[src/rtl/cu_pkg.sv]
// cu_pkg: shared definitions for the control unit and its phase sequencer.
//   - seq_state_t    : phase sequencer state encoding
//   - instr_class_t  : 3-bit instruction class produced by cu_class_dec
//   - opcode / funct / regimm constants (MIPS-I subset used by the core)
//   - phase_vec()    : maps a sequencer state to the one-hot phase vector p
package cu_pkg;

   typedef enum logic [2:0] {
      ST_P0       = 3'd0,   // fetch
      ST_P1       = 3'd1,   // decode
      ST_P2       = 3'd2,   // execute
      ST_P3       = 3'd3,   // memory
      ST_P4       = 3'd4,   // writeback
      ST_MDU_WAIT = 3'd5,   // waiting on mult/div unit
      ST_EXC      = 3'd6    // exception, one cycle
   } seq_state_t;

   typedef enum logic [2:0] {
      CLS_R   = 3'd0,
      CLS_I   = 3'd1,
      CLS_LD  = 3'd2,
      CLS_ST  = 3'd3,
      CLS_BR  = 3'd4,
      CLS_JMP = 3'd5,
      CLS_MDU = 3'd6,
      CLS_ILL = 3'd7
   } instr_class_t;

   // Primary opcodes (IR[31:26])
   localparam logic [5:0] OP_RTYPE  = 6'h00;
   localparam logic [5:0] OP_REGIMM = 6'h01;
   localparam logic [5:0] OP_J      = 6'h02;
   localparam logic [5:0] OP_JAL    = 6'h03;
   localparam logic [5:0] OP_BEQ    = 6'h04;
   localparam logic [5:0] OP_BNE    = 6'h05;
   localparam logic [5:0] OP_BLEZ   = 6'h06;
   localparam logic [5:0] OP_BGTZ   = 6'h07;
   localparam logic [5:0] OP_ADDIU  = 6'h09;
   localparam logic [5:0] OP_SLTI   = 6'h0A;
   localparam logic [5:0] OP_SLTIU  = 6'h0B;
   localparam logic [5:0] OP_ANDI   = 6'h0C;
   localparam logic [5:0] OP_ORI    = 6'h0D;
   localparam logic [5:0] OP_XORI   = 6'h0E;
   localparam logic [5:0] OP_LUI    = 6'h0F;
   localparam logic [5:0] OP_LB     = 6'h20;
   localparam logic [5:0] OP_LH     = 6'h21;
   localparam logic [5:0] OP_LW     = 6'h23;
   localparam logic [5:0] OP_LBU    = 6'h24;
   localparam logic [5:0] OP_LHU    = 6'h25;
   localparam logic [5:0] OP_SB     = 6'h28;
   localparam logic [5:0] OP_SH     = 6'h29;
   localparam logic [5:0] OP_SW     = 6'h2B;

   // R-type function codes (IR[5:0])
   localparam logic [5:0] FN_SLL   = 6'h00;
   localparam logic [5:0] FN_SRL   = 6'h02;
   localparam logic [5:0] FN_SRA   = 6'h03;
   localparam logic [5:0] FN_SLLV  = 6'h04;
   localparam logic [5:0] FN_SRLV  = 6'h06;
   localparam logic [5:0] FN_SRAV  = 6'h07;
   localparam logic [5:0] FN_JR    = 6'h08;
   localparam logic [5:0] FN_JALR  = 6'h09;
   localparam logic [5:0] FN_MFHI  = 6'h10;
   localparam logic [5:0] FN_MTHI  = 6'h11;
   localparam logic [5:0] FN_MFLO  = 6'h12;
   localparam logic [5:0] FN_MTLO  = 6'h13;
   localparam logic [5:0] FN_MULT  = 6'h18;
   localparam logic [5:0] FN_MULTU = 6'h19;
   localparam logic [5:0] FN_DIV   = 6'h1A;
   localparam logic [5:0] FN_DIVU  = 6'h1B;
   localparam logic [5:0] FN_ADD   = 6'h20;
   localparam logic [5:0] FN_SUB   = 6'h22;
   localparam logic [5:0] FN_SUBU  = 6'h23;
   localparam logic [5:0] FN_AND   = 6'h24;
   localparam logic [5:0] FN_OR    = 6'h25;
   localparam logic [5:0] FN_XOR   = 6'h26;
   localparam logic [5:0] FN_NOR   = 6'h27;
   localparam logic [5:0] FN_SLT   = 6'h2A;
   localparam logic [5:0] FN_SLTU  = 6'h2B;

   // REGIMM rt field codes (IR[20:16])
   localparam logic [4:0] RT_BLTZ = 5'h00;
   localparam logic [4:0] RT_BGEZ = 5'h01;

   // One-hot phase vector for a state; the wait and exception states drive
   // no phase so the datapath does nothing while in them.
   function automatic logic [4:0] phase_vec(input seq_state_t s);
      case (s)
         ST_P0:   return 5'b00001;
         ST_P1:   return 5'b00010;
         ST_P2:   return 5'b00100;
         ST_P3:   return 5'b01000;
         ST_P4:   return 5'b10000;
         default: return 5'b00000;
      endcase
   endfunction

endpackage

[src/rtl/cu_phase_seq_if.sv]
// cu_phase_seq_if: signal bundle between the control unit (master) and the
// phase sequencer (slave).
//   master drives : op, irfunc, regimm, error, imem_ready, dmem_ready
//   slave drives  : p, mdu_busy, instr_done, exc_ovf, exc_ill, retired, stall_cnt
// Handshake: imem_ready / dmem_ready are level "data valid / access done"
// indications; the sequencer holds its phase every cycle they are low (when
// waiting is enabled) and moves on in the first cycle they are sampled high.
interface cu_phase_seq_if #(
   parameter int CNT_W = 32
);
   logic [5:0]       op;
   logic [5:0]       irfunc;
   logic [4:0]       regimm;
   logic             error;
   logic             imem_ready;
   logic             dmem_ready;
   logic [4:0]       p;
   logic             mdu_busy;
   logic             instr_done;
   logic             exc_ovf;
   logic             exc_ill;
   logic [CNT_W-1:0] retired;
   logic [CNT_W-1:0] stall_cnt;

   modport master (
      output op, irfunc, regimm, error, imem_ready, dmem_ready,
      input  p, mdu_busy, instr_done, exc_ovf, exc_ill, retired, stall_cnt
   );

   modport slave (
      input  op, irfunc, regimm, error, imem_ready, dmem_ready,
      output p, mdu_busy, instr_done, exc_ovf, exc_ill, retired, stall_cnt
   );
endinterface

[src/rtl/cu_class_dec.sv]
// cu_class_dec: purely combinational instruction classifier.
//   op        in  6  IR[31:26]
//   irfunc    in  6  IR[5:0]
//   regimm    in  5  IR[20:16]
//   cls       out 3  instruction class (instr_class_t)
//   is_addsub out 1  instruction is a trapping add/sub (overflow checked)
// Any encoding not listed below is classed as illegal.
module cu_class_dec
   import cu_pkg::*;
(
   input  logic [5:0]   op,
   input  logic [5:0]   irfunc,
   input  logic [4:0]   regimm,
   output instr_class_t cls,
   output logic         is_addsub
);

   always_comb begin
      cls       = CLS_ILL;
      is_addsub = 1'b0;
      case (op)
         OP_RTYPE: begin
            case (irfunc)
               FN_ADD, FN_SUB: begin
                  cls       = CLS_R;
                  is_addsub = 1'b1;
               end
               FN_SUBU, FN_AND, FN_OR, FN_XOR, FN_NOR, FN_SLT, FN_SLTU,
               FN_SLL, FN_SRL, FN_SRA, FN_SLLV, FN_SRLV, FN_SRAV,
               FN_MFHI, FN_MFLO, FN_MTHI, FN_MTLO, FN_JR, FN_JALR:
                  cls = CLS_R;
               FN_MULT, FN_MULTU, FN_DIV, FN_DIVU:
                  cls = CLS_MDU;
               default:
                  cls = CLS_ILL;
            endcase
         end
         OP_REGIMM: begin
            if (regimm == RT_BLTZ || regimm == RT_BGEZ) cls = CLS_BR;
         end
         OP_BEQ, OP_BNE, OP_BLEZ, OP_BGTZ:
            cls = CLS_BR;
         OP_J, OP_JAL:
            cls = CLS_JMP;
         OP_ADDIU, OP_ANDI, OP_ORI, OP_XORI, OP_SLTI, OP_SLTIU, OP_LUI:
            cls = CLS_I;
         OP_LW, OP_LB, OP_LBU, OP_LH, OP_LHU:
            cls = CLS_LD;
         OP_SW, OP_SH, OP_SB:
            cls = CLS_ST;
         default:
            cls = CLS_ILL;
      endcase
   end

endmodule

[src/rtl/cu_phase_seq.sv]
// cu_phase_seq: phase sequencer for the multi-cycle MIPS core.
// Parameters:
//   MDU_LAT   cycles spent in MDU_WAIT between P2 and P4 (1..255)
//   IMEM_WAIT 1 = P0 holds until imem_ready
//   DMEM_WAIT 1 = P3 holds until dmem_ready
//   CNT_W     width of retired / stall_cnt
// Ports:
//   clk        in   rising-edge clock
//   reset      in   synchronous, active-low reset
//   bus        slave modport of cu_phase_seq_if (instruction fields, memory
//              ready strobes, phase vector, pulses and statistics counters)
//   dbg_state  out  current sequencer state
// p, mdu_busy, exc_ovf and exc_ill are decoded only from registered state.
// instr_done is also registered-state based, except for a store leaving P3,
// where it must coincide with the cycle dmem_ready is seen.
module cu_phase_seq
   import cu_pkg::*;
#(
   parameter int MDU_LAT   = 32,
   parameter int IMEM_WAIT = 1,
   parameter int DMEM_WAIT = 1,
   parameter int CNT_W     = 32
) (
   input  logic          clk,
   input  logic          reset,
   cu_phase_seq_if.slave bus,
   output seq_state_t    dbg_state
);

   // Counter is loaded with MDU_LAT-1 and the exit happens on the cycle it
   // reads zero, giving exactly MDU_LAT cycles in MDU_WAIT.
   localparam logic [7:0] MDU_LOAD = 8'(MDU_LAT - 1);

   seq_state_t       state_q, state_d;
   instr_class_t     cls_q, cls_d;
   logic             addsub_q, addsub_d;
   logic             exc_is_ovf_q, exc_is_ovf_d;
   logic [7:0]       mdu_cnt_q, mdu_cnt_d;
   logic [CNT_W-1:0] retired_q;
   logic [CNT_W-1:0] stall_q;

   instr_class_t     dec_cls;
   logic             dec_addsub;
   logic             done;
   logic             stall;
   logic             imem_hold;
   logic             dmem_hold;

   cu_class_dec u_class_dec (
      .op        (bus.op),
      .irfunc    (bus.irfunc),
      .regimm    (bus.regimm),
      .cls       (dec_cls),
      .is_addsub (dec_addsub)
   );

   assign imem_hold = (IMEM_WAIT != 0) && !bus.imem_ready;
   assign dmem_hold = (DMEM_WAIT != 0) && !bus.dmem_ready;

   // Next-state logic
   always_comb begin
      state_d      = state_q;
      cls_d        = cls_q;
      addsub_d     = addsub_q;
      exc_is_ovf_d = exc_is_ovf_q;
      mdu_cnt_d    = mdu_cnt_q;
      done         = 1'b0;
      stall        = 1'b0;
      case (state_q)
         ST_P0: begin
            if (imem_hold) stall   = 1'b1;
            else           state_d = ST_P1;
         end
         ST_P1: begin
            // Class is captured here so later phases do not depend on IR.
            cls_d    = dec_cls;
            addsub_d = dec_addsub;
            if (dec_cls == CLS_ILL) begin
               state_d      = ST_EXC;
               exc_is_ovf_d = 1'b0;
            end else begin
               state_d = ST_P2;
            end
         end
         ST_P2: begin
            case (cls_q)
               CLS_BR: begin
                  state_d = ST_P0;
                  done    = 1'b1;
               end
               CLS_R, CLS_I: begin
                  if (addsub_q && bus.error) begin
                     state_d      = ST_EXC;
                     exc_is_ovf_d = 1'b1;
                  end else begin
                     state_d = ST_P4;
                  end
               end
               CLS_LD, CLS_ST: state_d = ST_P3;
               CLS_JMP:        state_d = ST_P4;
               CLS_MDU: begin
                  state_d   = ST_MDU_WAIT;
                  mdu_cnt_d = MDU_LOAD;
               end
               default:        state_d = ST_P0;
            endcase
         end
         ST_MDU_WAIT: begin
            if (mdu_cnt_q == 8'd0) state_d   = ST_P4;
            else                   mdu_cnt_d = mdu_cnt_q - 8'd1;
         end
         ST_P3: begin
            if (dmem_hold) begin
               stall = 1'b1;
            end else if (cls_q == CLS_ST) begin
               state_d = ST_P0;
               done    = 1'b1;
            end else begin
               state_d = ST_P4;
            end
         end
         ST_P4: begin
            state_d = ST_P0;
            done    = 1'b1;
         end
         ST_EXC:  state_d = ST_P0;
         default: state_d = ST_P0;
      endcase
   end

   // State and counter registers
   always_ff @(posedge clk) begin
      if (!reset) begin
         state_q      <= ST_P0;
         cls_q        <= CLS_R;
         addsub_q     <= 1'b0;
         exc_is_ovf_q <= 1'b0;
         mdu_cnt_q    <= 8'd0;
         retired_q    <= '0;
         stall_q      <= '0;
      end else begin
         state_q      <= state_d;
         cls_q        <= cls_d;
         addsub_q     <= addsub_d;
         exc_is_ovf_q <= exc_is_ovf_d;
         mdu_cnt_q    <= mdu_cnt_d;
         if (done)  retired_q <= retired_q + CNT_W'(1);
         if (stall) stall_q   <= stall_q + CNT_W'(1);
      end
   end

   assign bus.p          = phase_vec(state_q);
   assign bus.mdu_busy   = (state_q == ST_MDU_WAIT);
   assign bus.instr_done = done;
   assign bus.exc_ovf    = (state_q == ST_EXC) &&  exc_is_ovf_q;
   assign bus.exc_ill    = (state_q == ST_EXC) && !exc_is_ovf_q;
   assign bus.retired    = retired_q;
   assign bus.stall_cnt  = stall_q;
   assign dbg_state      = state_q;

endmodule

[src/flat_wrapper.sv]
// flat-port wrapper written by rule: the top's interface ports become plain ports
module cu_phase_seq_flat import cu_pkg::*;
#(
   parameter int MDU_LAT   = 32,
   parameter int IMEM_WAIT = 1,
   parameter int DMEM_WAIT = 1,
   parameter int CNT_W     = 32
)
  (clk, reset, dbg_state, bus_op, bus_irfunc, bus_regimm, bus_error, bus_imem_ready, bus_dmem_ready, bus_p, bus_mdu_busy, bus_instr_done, bus_exc_ovf, bus_exc_ill, bus_retired, bus_stall_cnt);
  cu_phase_seq_if #(.CNT_W(CNT_W)) bus_i ();
  input  logic clk;
  input  logic reset;
  output seq_state_t dbg_state;
  input wire logic [$bits(bus_i.op)-1:0] bus_op;
  input wire logic [$bits(bus_i.irfunc)-1:0] bus_irfunc;
  input wire logic [$bits(bus_i.regimm)-1:0] bus_regimm;
  input wire logic [$bits(bus_i.error)-1:0] bus_error;
  input wire logic [$bits(bus_i.imem_ready)-1:0] bus_imem_ready;
  input wire logic [$bits(bus_i.dmem_ready)-1:0] bus_dmem_ready;
  output wire logic [$bits(bus_i.p)-1:0] bus_p;
  output wire logic [$bits(bus_i.mdu_busy)-1:0] bus_mdu_busy;
  output wire logic [$bits(bus_i.instr_done)-1:0] bus_instr_done;
  output wire logic [$bits(bus_i.exc_ovf)-1:0] bus_exc_ovf;
  output wire logic [$bits(bus_i.exc_ill)-1:0] bus_exc_ill;
  output wire logic [$bits(bus_i.retired)-1:0] bus_retired;
  output wire logic [$bits(bus_i.stall_cnt)-1:0] bus_stall_cnt;
  assign bus_i.op = bus_op;
  assign bus_i.irfunc = bus_irfunc;
  assign bus_i.regimm = bus_regimm;
  assign bus_i.error = bus_error;
  assign bus_i.imem_ready = bus_imem_ready;
  assign bus_i.dmem_ready = bus_dmem_ready;
  assign bus_p = bus_i.p;
  assign bus_mdu_busy = bus_i.mdu_busy;
  assign bus_instr_done = bus_i.instr_done;
  assign bus_exc_ovf = bus_i.exc_ovf;
  assign bus_exc_ill = bus_i.exc_ill;
  assign bus_retired = bus_i.retired;
  assign bus_stall_cnt = bus_i.stall_cnt;
  cu_phase_seq #(.MDU_LAT(MDU_LAT), .IMEM_WAIT(IMEM_WAIT), .DMEM_WAIT(DMEM_WAIT), .CNT_W(CNT_W)) u_core (.clk(clk), .reset(reset), .bus(bus_i), .dbg_state(dbg_state));
endmodule
[config.mk]
export PLATFORM = asap7
export DESIGN_NAME = cu_phase_seq_flat
export DESIGN_NICKNAME = d
export VERILOG_FILES = /design/src/rtl/cu_pkg.sv /design/src/rtl/cu_phase_seq_if.sv /design/src/rtl/cu_class_dec.sv /design/src/rtl/cu_phase_seq.sv /design/src/flat_wrapper.sv
export SDC_FILE = /design/constraint.sdc
export NUM_CORES = 1
export LEC_CHECK = 0
export BUFFER_PORTS_ARGS = -buffer_cell BUFx2_ASAP7_75t_R
export CORE_MARGIN = 3
export CORE_UTILIZATION = 52
export CORNER = TC
export CTS_BUF_LIST = BUFx8_ASAP7_75t_R
export DETAILED_ROUTE_END_ITERATION = 10
export PLACE_DENSITY = 0.81
export SLEW_MARGIN = 20
export SYNTH_ARGS = -nofsm -noshare
export SYNTH_HDL_FRONTEND = slang
export SYNTH_SLANG_ARGS = --single-unit
[constraint.sdc]
# times in ps, capacitances in fF
create_clock -name clk -period 370 [get_ports clk]
set_input_delay 37 -clock clk [delete_from_list [all_inputs] [get_ports clk]]
set_output_delay 37 -clock clk [all_outputs]
set_load 1 [all_outputs]
; ---- Word-level counts from Yosys, hierarchy flattened
; Cells that the tools add are included.
[op_classes]
n_div = 0
muxes = 28
n_mul = 0
shift = 0
eq_ne = 68
n_bitwise = 0
reduce_logical = 26
n_addsub = 3
magnitude_cmp = 0
[op_table]
columns = operator, n
row1 = 6-bit == test (second input constant), 17
row2 = 32-bit by 1-bit adder with 32-bit output (second input constant), 2
row3 = 6-bit by 4-bit == test with 1-bit output (second input constant), 9
row4 = 6-bit by 5-bit == test with 1-bit output (second input constant), 8
row5 = 6-bit by 3-bit == test with 1-bit output (second input constant), 7
row6 = 5-bit case mux with 5 select lines, 1
row7 = 6-bit by 2-bit == test with 1-bit output (second input constant), 4
row8 = 3-bit == test (second input constant), 7
row9 = 3-bit case mux with 7 select lines, 1
row10 = 21-bit OR reduction, 1
row11 = 8-bit 2-to-1 mux, 2
row12 = 8-bit case mux with 2 select lines, 1
row13 = 3-bit 2-to-1 mux, 5
row14 = 3-bit case mux with 5 select lines, 1
row15 = 3-bit by 2-bit == test with 1-bit output (second input constant), 4
row16 = 6-bit zero test, 2
row17 = 3-bit case mux with 4 select lines, 1
row18 = 1-bit 2-to-1 mux, 10
row19 = 2-bit inequality test (second input constant), 5
row20 = 8-bit zero test, 1
row21 = 2-bit OR reduction, 4
row22 = 4-bit OR reduction, 2
row23 = 8-bit by 1-bit subtractor with 8-bit output (second input constant), 1
row24 = 7-bit OR reduction, 1
row25 = other kinds (18), 28
[totals]
word_cells = 132
latch_bits = 0
mem_bits_ro = 0
memories = 0
register_bits = 80
in_bits = 22
ramBits = 0
output_inout_bits = 76

; ---- Logic depth before layout (Yosys ltp)
; Gate-level depths: netlist (run 1).
[logic_depth]
word_depth = 7
depth_mapped = 10
ltp_nobuf = 7

; ---- Hierarchy
; From an unflattened synthesis (run 1), not the netlist that was laid out.
[unflattened]
hier_cells = 566
hier_area_um2 = 68.978
[by_module_without_submodules]
columns = mod, n_inst, area_each_um2, seq_area_each_um2, cells_per_inst
row1 = cu_phase_seq, 1, 64.225, 23.328, 513
row2 = cu_class_dec, 1, 4.753, 0.000, 53

; ---- Least setup slack after synthesis (run 1)
; Ideal clock, no wire load.
[synth_path]
kind = reg-to-reg
from = reg u_core.state_q[0] (netlist: u_core.dbg_state[0])
to = reg u_core.stall_q[26] (netlist: u_core.bus.stall_cnt[26])
setup_ps = 14.8
synth_period_minus_slack_ps = 356.8
path_slack_ps = 13.2
path_buffers = 3
arrival_time_ps = 342.0
stages_incl_launch_ff = 11
t_required_ps = 355.2
path_cell_list = DFFHQNx1 -> BUFx6f -> OR3x1 -> OA31x2 -> OR5x1 -> BUFx3 -> OR4x1 -> BUFx6f -> OR4x1 -> XNOR2x1 -> AND2x4
[synth_between]
elab_chain_len = 2
elab_cells_between_ends = 3
classes_between = eq/ne (1) / mux (1) / reduce/logical (1)
[synth_rtl]
columns = item, line
row1 = "start, declared", cu_phase_seq.sv:34  ; seq_state_t state_q, state_d;
row2 = "start signal, assigned", cu_phase_seq.sv:142  ; state_q <= state_d;
row3 = 3-bit by 2-bit == test with 1-bit output or 3-bit zero test (tied branches), cu_phase_seq.sv:69  ; case (state_q)
row4 = 1-bit case mux with 2 select lines (*), cu_phase_seq.sv:69
row5 = "end signal, assigned", cu_phase_seq.sv:148  ; if (stall) stall_q <= stall_q + CNT_W'(1);
row6 = "end, declared", cu_phase_seq.sv:40  ; logic [CNT_W-1:0] stall_q;
; Every way passes the cells marked *; elsewhere a longest branch is shown, timed or not.
; A chain may end at the register's enable or synchronous reset.

; ---- Final worst setup path (run 1)
[layout_path]
from = reg u_core.stall_q[4] (netlist: u_core.bus.stall_cnt[4])
to = reg u_core.stall_q[18] (netlist: u_core.bus.stall_cnt[18])
[layout_between]
elab_chain_len = 1
[layout_rtl]
columns = item, line
row1 = 32-bit by 1-bit adder with 32-bit output, cu_phase_seq.sv:148
; No other way between the ends.

==> flow_summary.json, run 1 <==
{
  "syn-cell-area_sq_um": 62.2,
  "core_sq_um": 115,
  "max_freq_ghz": 2.83,
  "dieArea_sq_um": 287,
  "ctsResizeCount": 0,
  "cp_slowest_cell": "OR5x1",
  "nFillCells": 623,
  "setup_violations": 0,
  "vias_per_cell": 6.69,
  "grt_max_degree": 42,
  "dp.cells": 684,
  "finalCritPeriodShare_pct": 95.5,
  "rsz0062_at_grt": "false",
  "cts_tree": "built",
  "syn_nets": 532,
  "cts_buffers": 9,
  "io_pins": 98,
  "leakage_nw": 76.0,
  "grt_pass1_vias": 4463,
  "rows": 39,
  "dr.pass1.iters": 4,
  "yosys.cell_types.count": 29,
  "worstPathBufferInverterCount": 0,
  "period_needed_ps": 353,
  "final_cells": 700,
  "drc": 0,
  "grt_pass1_wl_mm": 2.18,
  "p_total_w": 0.000671,
  "crit_top_cell": "OR4x1",
  "wl_mm": 1.39,
  "r2r-start": "u_core.bus.stall_cnt[4]",
  "grtUsageTotal_pct": 5.81,
  "syn_to_final_growth_pct": 18.7,
  "final_util_pct": 64.2,
  "worst_ep_arrival_time_ps": 399,
  "power_density_nw_per_um2": 9090,
  "skew_ps": 3.88,
  "clk_path_buf_depth": 2,
  "min_from": "bus_error",
  "place_hpwl_mm": 1.11,
  "cp-start-kind": "flop",
  "end_kind": "flop",
  "ys_warn_count": 1,
  "die_h_um": 16.9,
  "path_max_fanout": 5,
  "grt-ovfl-total": 0,
  "m4WireLength_um": 188,
  "tightest_slew_ps": 147,
  "avgSynthCellArea_sq_um": 0.122,
  "gp_congestion": 0.543,
  "finalHoldViolCount": 0,
  "ys_async_sr_fraction_pct": 0,
  "synth_seq_cells": 80,
  "hp-class": "primary input to flop",
  "ys_seq_area_share_pct": 37.5,
  "critPathTopFamily": "simple AND/OR/NAND/NOR gates",
  "htreeDepth": 3,
  "path_clk_slew_ps": 18,
  "r2r_slack_ps": 17,
  "ctsRootBufferMaster": "BUFx8",
  "slew_viol_final": 0,
  "min_to": "u_core.exc_is_ovf_q",
  "worstHoldPathCells": 4,
  "crit_chain": "OR3x1, OR4x1, OR4x1, OR5x1, OR4x1, XNOR2x2, AND2x2",
  "diodes": 0,
  "drive_above_1_share_pct": 39.4,
  "relSlewSlack_pct": 53.9,
  "vias": 4680,
  "holdWs_ps": 21.7,
  "r2r.worst_path.cells": 7,
  "first_iter_violations": 174,
  "crit_type": "flop to flop",
  "cp.required_ps": 415,
  "initial_core_util_pct": 54.1,
  "ir_drop_uv": 5420,
  "clock_latency_ps": 55,
  "cts_setup_buffers": 0,
  "wl_m2_um": 465,
  "nNetsFinal": 639,
  "port-buffer-count": 96,
  "m3_wirelength_um": 656,
  "clkSinkCount": 80,
  "rr_endpoint": "u_core.bus.stall_cnt[18]",
  "die_x_um": 16.9,
  "tns_ps": 0,
  "max_cap_viol_count": 0,
  "critical_path.max_stage_delay_ps": 65,
  "status": "completed",
  "detail-route-antenna-nets": 0,
  "synth-main-ff-cell": "DFFHQNx1",
  "synthCells": 510,
  "postCtsHoldBufs": 0,
  "wire_per_inst_um": 1.98
}
[layer usage]
layer | vias up | GRT usage [%] | part of all wire, %
M6 | 0 | 0 | 0
M2 | 2443 | 11.1 | 34
M4 | 64 | 3.79 | 14
M3 | 265 | 11.4 | 47
M1 | 1908 | - | -
M5 | 0 | 2.19 | 5.5
M7 | - | 0 | 0
[sequential cells by signal, summed over array words and instances (netlist names)]
register,flops
u_core.cls_q,3
u_core.exc_is_ovf_q,1
u_core.mdu_cnt_q,8
u_core.bus.stall_cnt,32
u_core.addsub_q,1
u_core.dbg_state,3
u_core.bus.retired,32
[worst max path at each step]
stage	endpoint	from	cells past startpoint	slack (ps)
floorplan	u_core.bus.stall_cnt[26]	u_core.dbg_state[0]	10	13
detailed placement	u_core.bus.stall_cnt[18]	u_core.bus.stall_cnt[6]	7	16
global placement	u_core.bus.stall_cnt[18]	u_core.bus.stall_cnt[4]	7	21
global route	u_core.bus.stall_cnt[18]	u_core.bus.stall_cnt[4]	7	11
finish	u_core.bus.stall_cnt[18]	u_core.bus.stall_cnt[4]	7	17
CTS	u_core.bus.stall_cnt[18]	u_core.bus.stall_cnt[6]	7	18
[layout make-up]
type	instances	area (sq um)	share of cell area (%)
Multi-Input combinational cell	316	33.0	44.7
Inverter	94	4.16	5.63
Clock inverter	6	0.423	0.573
Tap cell	78	2.27	3.08
Sequential cell	80	23.3	31.6
Timing Repair Buffer	116	8.86	12.0
Clock buffer	10	1.75	2.37
[tightest hold or removal path, cell delays in order]
cell and delay, ps:
BUFx2 16, AND5x1 22, INVx1 8, OAI21x1 8
[logic make-up after synthesis]
family / count (synthesis) / synth area share, %
simple gates: 221 / 33.0
buf+inv: 114 / 9.43
flops: 80 / 37.5
compound gates: 60 / 10.9
xor+xnor: 35 / 9.20
[synthesized netlist by cell type (all sizes together), types with 13 or more instances]
master / n / area, sq um
OAI21: 17 / 1.98
XNOR2: 35 / 5.72
AND2: 41 / 3.70
DFFHQN: 80 / 23.3
INV: 94 / 4.16
OR2: 15 / 1.31
AND3: 41 / 3.59
NAND2: 21 / 1.84
OR4: 30 / 3.06
OA21: 13 / 1.33
OR3: 48 / 4.20
BUF: 20 / 1.71
[cells in the final DEF, fill, tap and decap left out, drive strengths merged]
cell / count
NOR2: 4
NAND2: 21
INV: 100
XNOR2: 35
BUF: 126
OR5: 5
OR2: 15
OA33: 1
NOR3: 2
OR4: 30
OA31: 1
AOI21: 4
OR3: 48
DFFHQN: 80
OAI21: 17
OA222: 1
AND2: 41
AND5: 7
AND4: 7
OA21: 13
AO221: 2
OA211: 11
AO21: 10
AND3: 41
[through the flow]
step	area, sq um	worst slack (ps)
finish	73.8	16.8
global route	73.8	10.9
CTS	73.8	18.2
detailed placement	71.6	15.5
global placement	71.6	20.6
floorplan	62.2	13.2
[where the power goes]
part           switching [W]  internal (W)
Combinational      0.0000866     0.0000929
Sequential         0.0000159      0.000283
Clock              0.0000948     0.0000975
Total               0.000197      0.000473
No activity file was read; power rests on OpenSTA's default activity.
==> run 2, diff against run 1 <==
--- a/config.mk
+++ b/config.mk
@@ -12,6 +12,7 @@
 export CTS_BUF_LIST = BUFx8_ASAP7_75t_R
 export DETAILED_ROUTE_END_ITERATION = 10
 export PLACE_DENSITY = 0.81
+export RECOVER_POWER = 50
 export SLEW_MARGIN = 20
 export SYNTH_ARGS = -nofsm -noshare
 export SYNTH_HDL_FRONTEND = slang
==> flow_summary.json, run 2 (synthesized netlist as in run 1, its figures left out) <==
{
  "status": "completed",
  "worstSetupEndpoint": "u_core.bus.retired[6]",
  "wl_mm": 1.39,
  "detail-route-antenna-nets": 0,
  "drc": 0,
  "die_x_um": 16.9,
  "final_common_cell": "BUFx2",
  "gp_congestion": 0.543,
  "htreeDepth": 3,
  "grt_pass1_vias": 4463,
  "p_sw_share_pct": 29.5,
  "path_max_fanout": 14,
  "p_seq_share_pct": 44.7,
  "nNetsFinal": 639,
  "p_switching_w": 0.000196,
  "power_density_nw_per_um2": 9060,
  "skew_ps": 3.99,
  "grt-ovfl-total": 0,
  "clock_latency_ps": 55,
  "final_util_pct": 64.0,
  "cp.required_ps": 412,
  "m3_wirelength_um": 656,
  "finalHoldViolCount": 0,
  "place_hpwl_mm": 1.11,
  "wire_per_inst_um": 1.98,
  "r2r_slack_ps": 17,
  "r2r.worst_path.cells": 8,
  "clk_path_buf_depth": 2,
  "clkPwrFrac_pct": 28.9,
  "dieArea_sq_um": 287,
  "tns_ps": 0,
  "io_pins": 98,
  "relSlewSlack_pct": 54.1,
  "cts_buffers": 9,
  "period_needed_ps": 353,
  "core_sq_um": 115,
  "grt_max_degree": 42,
  "rr_endpoint": "u_core.bus.retired[6]",
  "comb_power_share_pct": 26.4,
  "crit_type": "flop to flop",
  "cts_setup_buffers": 0,
  "r2r-start": "u_core.dbg_state[1]",
  "max_cap_viol_count": 0,
  "slew_viol_final": 0,
  "diodes": 0,
  "first_iter_violations": 186,
  "path_clk_slew_ps": 17,
  "cts_tree": "built",
  "worst_ep_arrival_time_ps": 395,
  "grtUsageTotal_pct": 5.81,
  "end_kind": "flop",
  "mostFrequentLayoutCells": "BUFx2 (107), INVx1 (94), DFFHQNx1 (80)",
  "tightest_slew_ps": 147,
  "wl_m2_um": 468,
  "finalCritPeriodShare_pct": 95.4,
  "die_h_um": 16.9,
  "clkSinkCount": 80,
  "ctsResizeCount": 0,
  "cp-start-kind": "flop",
  "syn_to_final_growth_pct": 18.3,
  "ctsRootBufferMaster": "BUFx8",
  "ir_drop_uv": 5390,
  "rows": 39,
  "m4WireLength_um": 185,
  "grt_pass1_wl_mm": 2.18,
  "max_freq_ghz": 2.83,
  "vias": 4670,
  "leakage_nw": 75.0,
  "setup_violations": 0,
  "drive_above_1_share_pct": 39.1,
  "initial_core_util_pct": 54.1,
  "p_int_w": 0.000470,
  "rsz0062_at_grt": "false",
  "dr.pass1.iters": 4,
  "vias_per_cell": 6.67,
  "timing.critical_path.from": "u_core.dbg_state[1]",
  "hp-class": "primary input to flop",
  "postCtsHoldBufs": 0,
  "port-buffer-count": 96
}
[run 2: cell type report]
| class | instances | area [sq um] |
|---|---|---|
| fill | 628 | 41.3 |
| clock inverter | 6 | 0.423 |
| timing repair buffer | 116 | 8.65 |
| clock buffer | 10 | 1.75 |
| sequential | 80 | 23.3 |
| tap | 78 | 2.27 |
| multi-input combinational | 316 | 33.0 |
| inverter | 94 | 4.13 |
[run 2: layer usage]
layer	part of all wire, %	global-route usage, %
M2	34	11.1
M3	47	11.4
M4	13	3.79
M5	5.6	2.19
M6	0	0
M7	0	0
[run 2: worst min path at each step]
stage | startpoint | to | slack [ps] | cells past startpoint
after floorplan | reset | u_core.bus.retired[1] | 46 | 2
after global placement | u_core.bus.stall_cnt[8] | u_core.bus.stall_cnt[8] | 58 | 1
after detailed placement | u_core.bus.stall_cnt[8] | u_core.bus.stall_cnt[8] | 59 | 1
after CTS | bus_error | u_core.exc_is_ovf_q | 21 | 4
after global routing | bus_error | u_core.exc_is_ovf_q | 21 | 4
final | bus_error | u_core.exc_is_ovf_q | 22 | 4
[run 2: power groups by stage]
stage                     clock (W)  sequential (W)  combinational, W
final                      0.000192        0.000298          0.000176
after global routing       0.000203        0.000298          0.000186
after CTS                  0.000194        0.000299          0.000181
after detailed placement          0        0.000308          0.000180
after global placement            0        0.000307          0.000178
after floorplan                   0        0.000304          0.000138
[run 2: metrics by stage]
step	total power (W)	hold WS [ps]	worst slack (ps)	cells	instance area, sq um
3_5_place_dp	0.000488	59.4	15.5	684	71.6
3_3_place_gp	0.000485	57.7	20.6	684	71.6
2_1_floorplan	0.000441	46.2	13.2	510	62.2
5_1_grt	0.000687	21.4	7.45	700	73.5
6_report	0.000666	21.7	17.1	700	73.5
4_1_cts	0.000674	20.7	18.2	700	73.8
[run 2: worst max-delay path, stage by stage (launching register included)]
cell	delay (ps)
DFFHQNx1	63
INVx1	31
AND3x1	34
AND5x1	49
OAI21x1	40
BUFx3	41
OR3x1	32
XNOR2x2	29
AND2x2	19
==> run 3, diff against run 2 <==
--- a/config.mk
+++ b/config.mk
@@ -13,6 +13,7 @@
 export DETAILED_ROUTE_END_ITERATION = 10
 export PLACE_DENSITY = 0.81
 export RECOVER_POWER = 50
+export REMOVE_ABC_BUFFERS = 1
 export SLEW_MARGIN = 20
 export SYNTH_ARGS = -nofsm -noshare
 export SYNTH_HDL_FRONTEND = slang
==> flow_summary.json, run 3 (synthesized netlist as in run 1, its figures left out) <==
{
  "wl_m2_um": 475,
  "leakage_nw": 75.1,
  "period_needed_ps": 352,
  "grt_pass1_wl_mm": 2.13,
  "power_density_nw_per_um2": 9030,
  "setup_violations": 0,
  "core_sq_um": 115,
  "syn_to_final_growth_pct": 18.4,
  "p_sw_share_pct": 29.4,
  "path_clk_slew_ps": 18,
  "vias": 4695,
  "finalHoldViolCount": 0,
  "grt_max_degree": 42,
  "status": "completed",
  "worst_ep_arrival_time_ps": 396,
  "dp.cells": 685,
  "die_h_um": 16.9,
  "clk_path_buf_depth": 2,
  "wire_per_inst_um": 1.94,
  "vias_per_cell": 6.70,
  "critical_path.max_stage_delay_ps": 66,
  "p_seq_share_pct": 45.1,
  "path_max_fanout": 5,
  "end_kind": "flop",
  "comb_power_share_pct": 26.1,
  "drive_above_1_share_pct": 39.3,
  "mostFrequentLayoutCells": "BUFx2 (106), INVx1 (93), DFFHQNx1 (80)",
  "ir_drop_uv": 4940,
  "place_area_sq_um": 71.6,
  "initial_core_util_pct": 54.1,
  "rsz0062_at_grt": "false",
  "p_int_w": 0.000469,
  "finalCritPeriodShare_pct": 95.2,
  "cp.required_ps": 414,
  "tightest_slew_ps": 146,
  "dr.pass1.iters": 4,
  "holdWs_ps": 22.6,
  "drc": 0,
  "cts_tree": "built",
  "cp-start-kind": "flop",
  "htreeDepth": 3,
  "m3_wirelength_um": 630,
  "rows": 39,
  "dieArea_sq_um": 287,
  "diodes": 0,
  "max_cap_viol_count": 0,
  "worst_slack_ps": 17.8,
  "wl_mm": 1.36,
  "gp_congestion": 0.546,
  "clkPwrFrac_pct": 28.8,
  "port-buffer-count": 96,
  "max_freq_ghz": 2.84,
  "place_hpwl_mm": 1.09,
  "crit_type": "flop to flop",
  "final_cells": 701,
  "die_x_um": 16.9,
  "nNetsFinal": 640,
  "hp-class": "primary input to flop",
  "first_iter_violations": 145,
  "clkSinkCount": 80,
  "crit_chain": "OR3x1, OR4x1, OR4x1, OR5x1, OR4x1, XNOR2x2, AND2x2",
  "p_switching_w": 0.000195,
  "slew_viol_final": 0,
  "detail-route-antenna-nets": 0,
  "relSlewSlack_pct": 54.4,
  "postCtsHoldBufs": 0,
  "clock_latency_ps": 54,
  "cp_slowest_cell": "OR5x1",
  "skew_ps": 3.91,
  "place_ws_ps": 16.2,
  "io_pins": 98,
  "grt-ovfl-total": 0,
  "grt_pass1_vias": 4315,
  "fin_area_sq_um": 73.6,
  "grtUsageTotal_pct": 5.64,
  "ctsRootBufferMaster": "BUFx8",
  "ctsResizeCount": 0,
  "cts_setup_buffers": 0,
  "cts_buffers": 9,
  "m4WireLength_um": 208,
  "final_util_pct": 64.1,
  "crit_top_cell": "OR4x1",
  "final_common_cell": "BUFx2"
}
==> run 3: area by class of cell <==
| type | count | area [sq um] |
|---|---|---|
| clock buffer | 10 | 1.75 |
| clock inverter | 6 | 0.423 |
| fill | 625 | 41.3 |
| inverter | 94 | 4.14 |
| multi-input combinational | 316 | 33.0 |
| sequential | 80 | 23.3 |
| tap | 78 | 2.27 |
| timing repair buffer | 117 | 8.69 |
==> run 3: power by group through the flow <==
stage / logic [W] / registers, W / clock network, W
floorplan: 0.000111 / 0.000312 / 0
CTS: 0.000176 / 0.000300 / 0.000193
detailed placement: 0.000175 / 0.000309 / 0
global placement: 0.000174 / 0.000309 / 0
finish: 0.000174 / 0.000300 / 0.000191
global route: 0.000184 / 0.000301 / 0.000201
==> run 3: path summary, 6_finish.rpt <==
path	from	endpoint	slack, ps	cells after the start
min	bus_error	u_core.exc_is_ovf_q	23	4
max	u_core.bus.stall_cnt[5]	u_core.bus.stall_cnt[18]	18	7
max reg2reg	u_core.bus.stall_cnt[5]	u_core.bus.stall_cnt[18]	18	7
min reg2reg	u_core.bus.stall_cnt[8]	u_core.bus.stall_cnt[8]	59	1
==> run 3: metal layers <==
metal / part of all wire, % / track usage (%) / vias to the layer above
M1: - / - / 1906
M2: 35 / 11.2 / 2488
M3: 46 / 10.9 / 245
M4: 15 / 3.82 / 56
M5: 3.4 / 1.77 / 0
M6: 0 / 0 / 0
M7: 0 / 0 / -
==> run 3: stage by stage <==
| step | total power, W | TNS, ps |
|---|---|---|
| floorplan | 0.000423 | -1.07 |
| global placement | 0.000483 | 0 |
| detailed placement | 0.000484 | 0 |
| CTS | 0.000670 | 0 |
| global route | 0.000686 | 0 |
| finish | 0.000665 | 0 |
==> run 3: worst max-delay path: cells and delay by family (launching register included) <==
kind	cells	cell delay, ps
flip-flops	1	55
XOR/XNOR	1	30
AND/OR/NAND/NOR	6	257
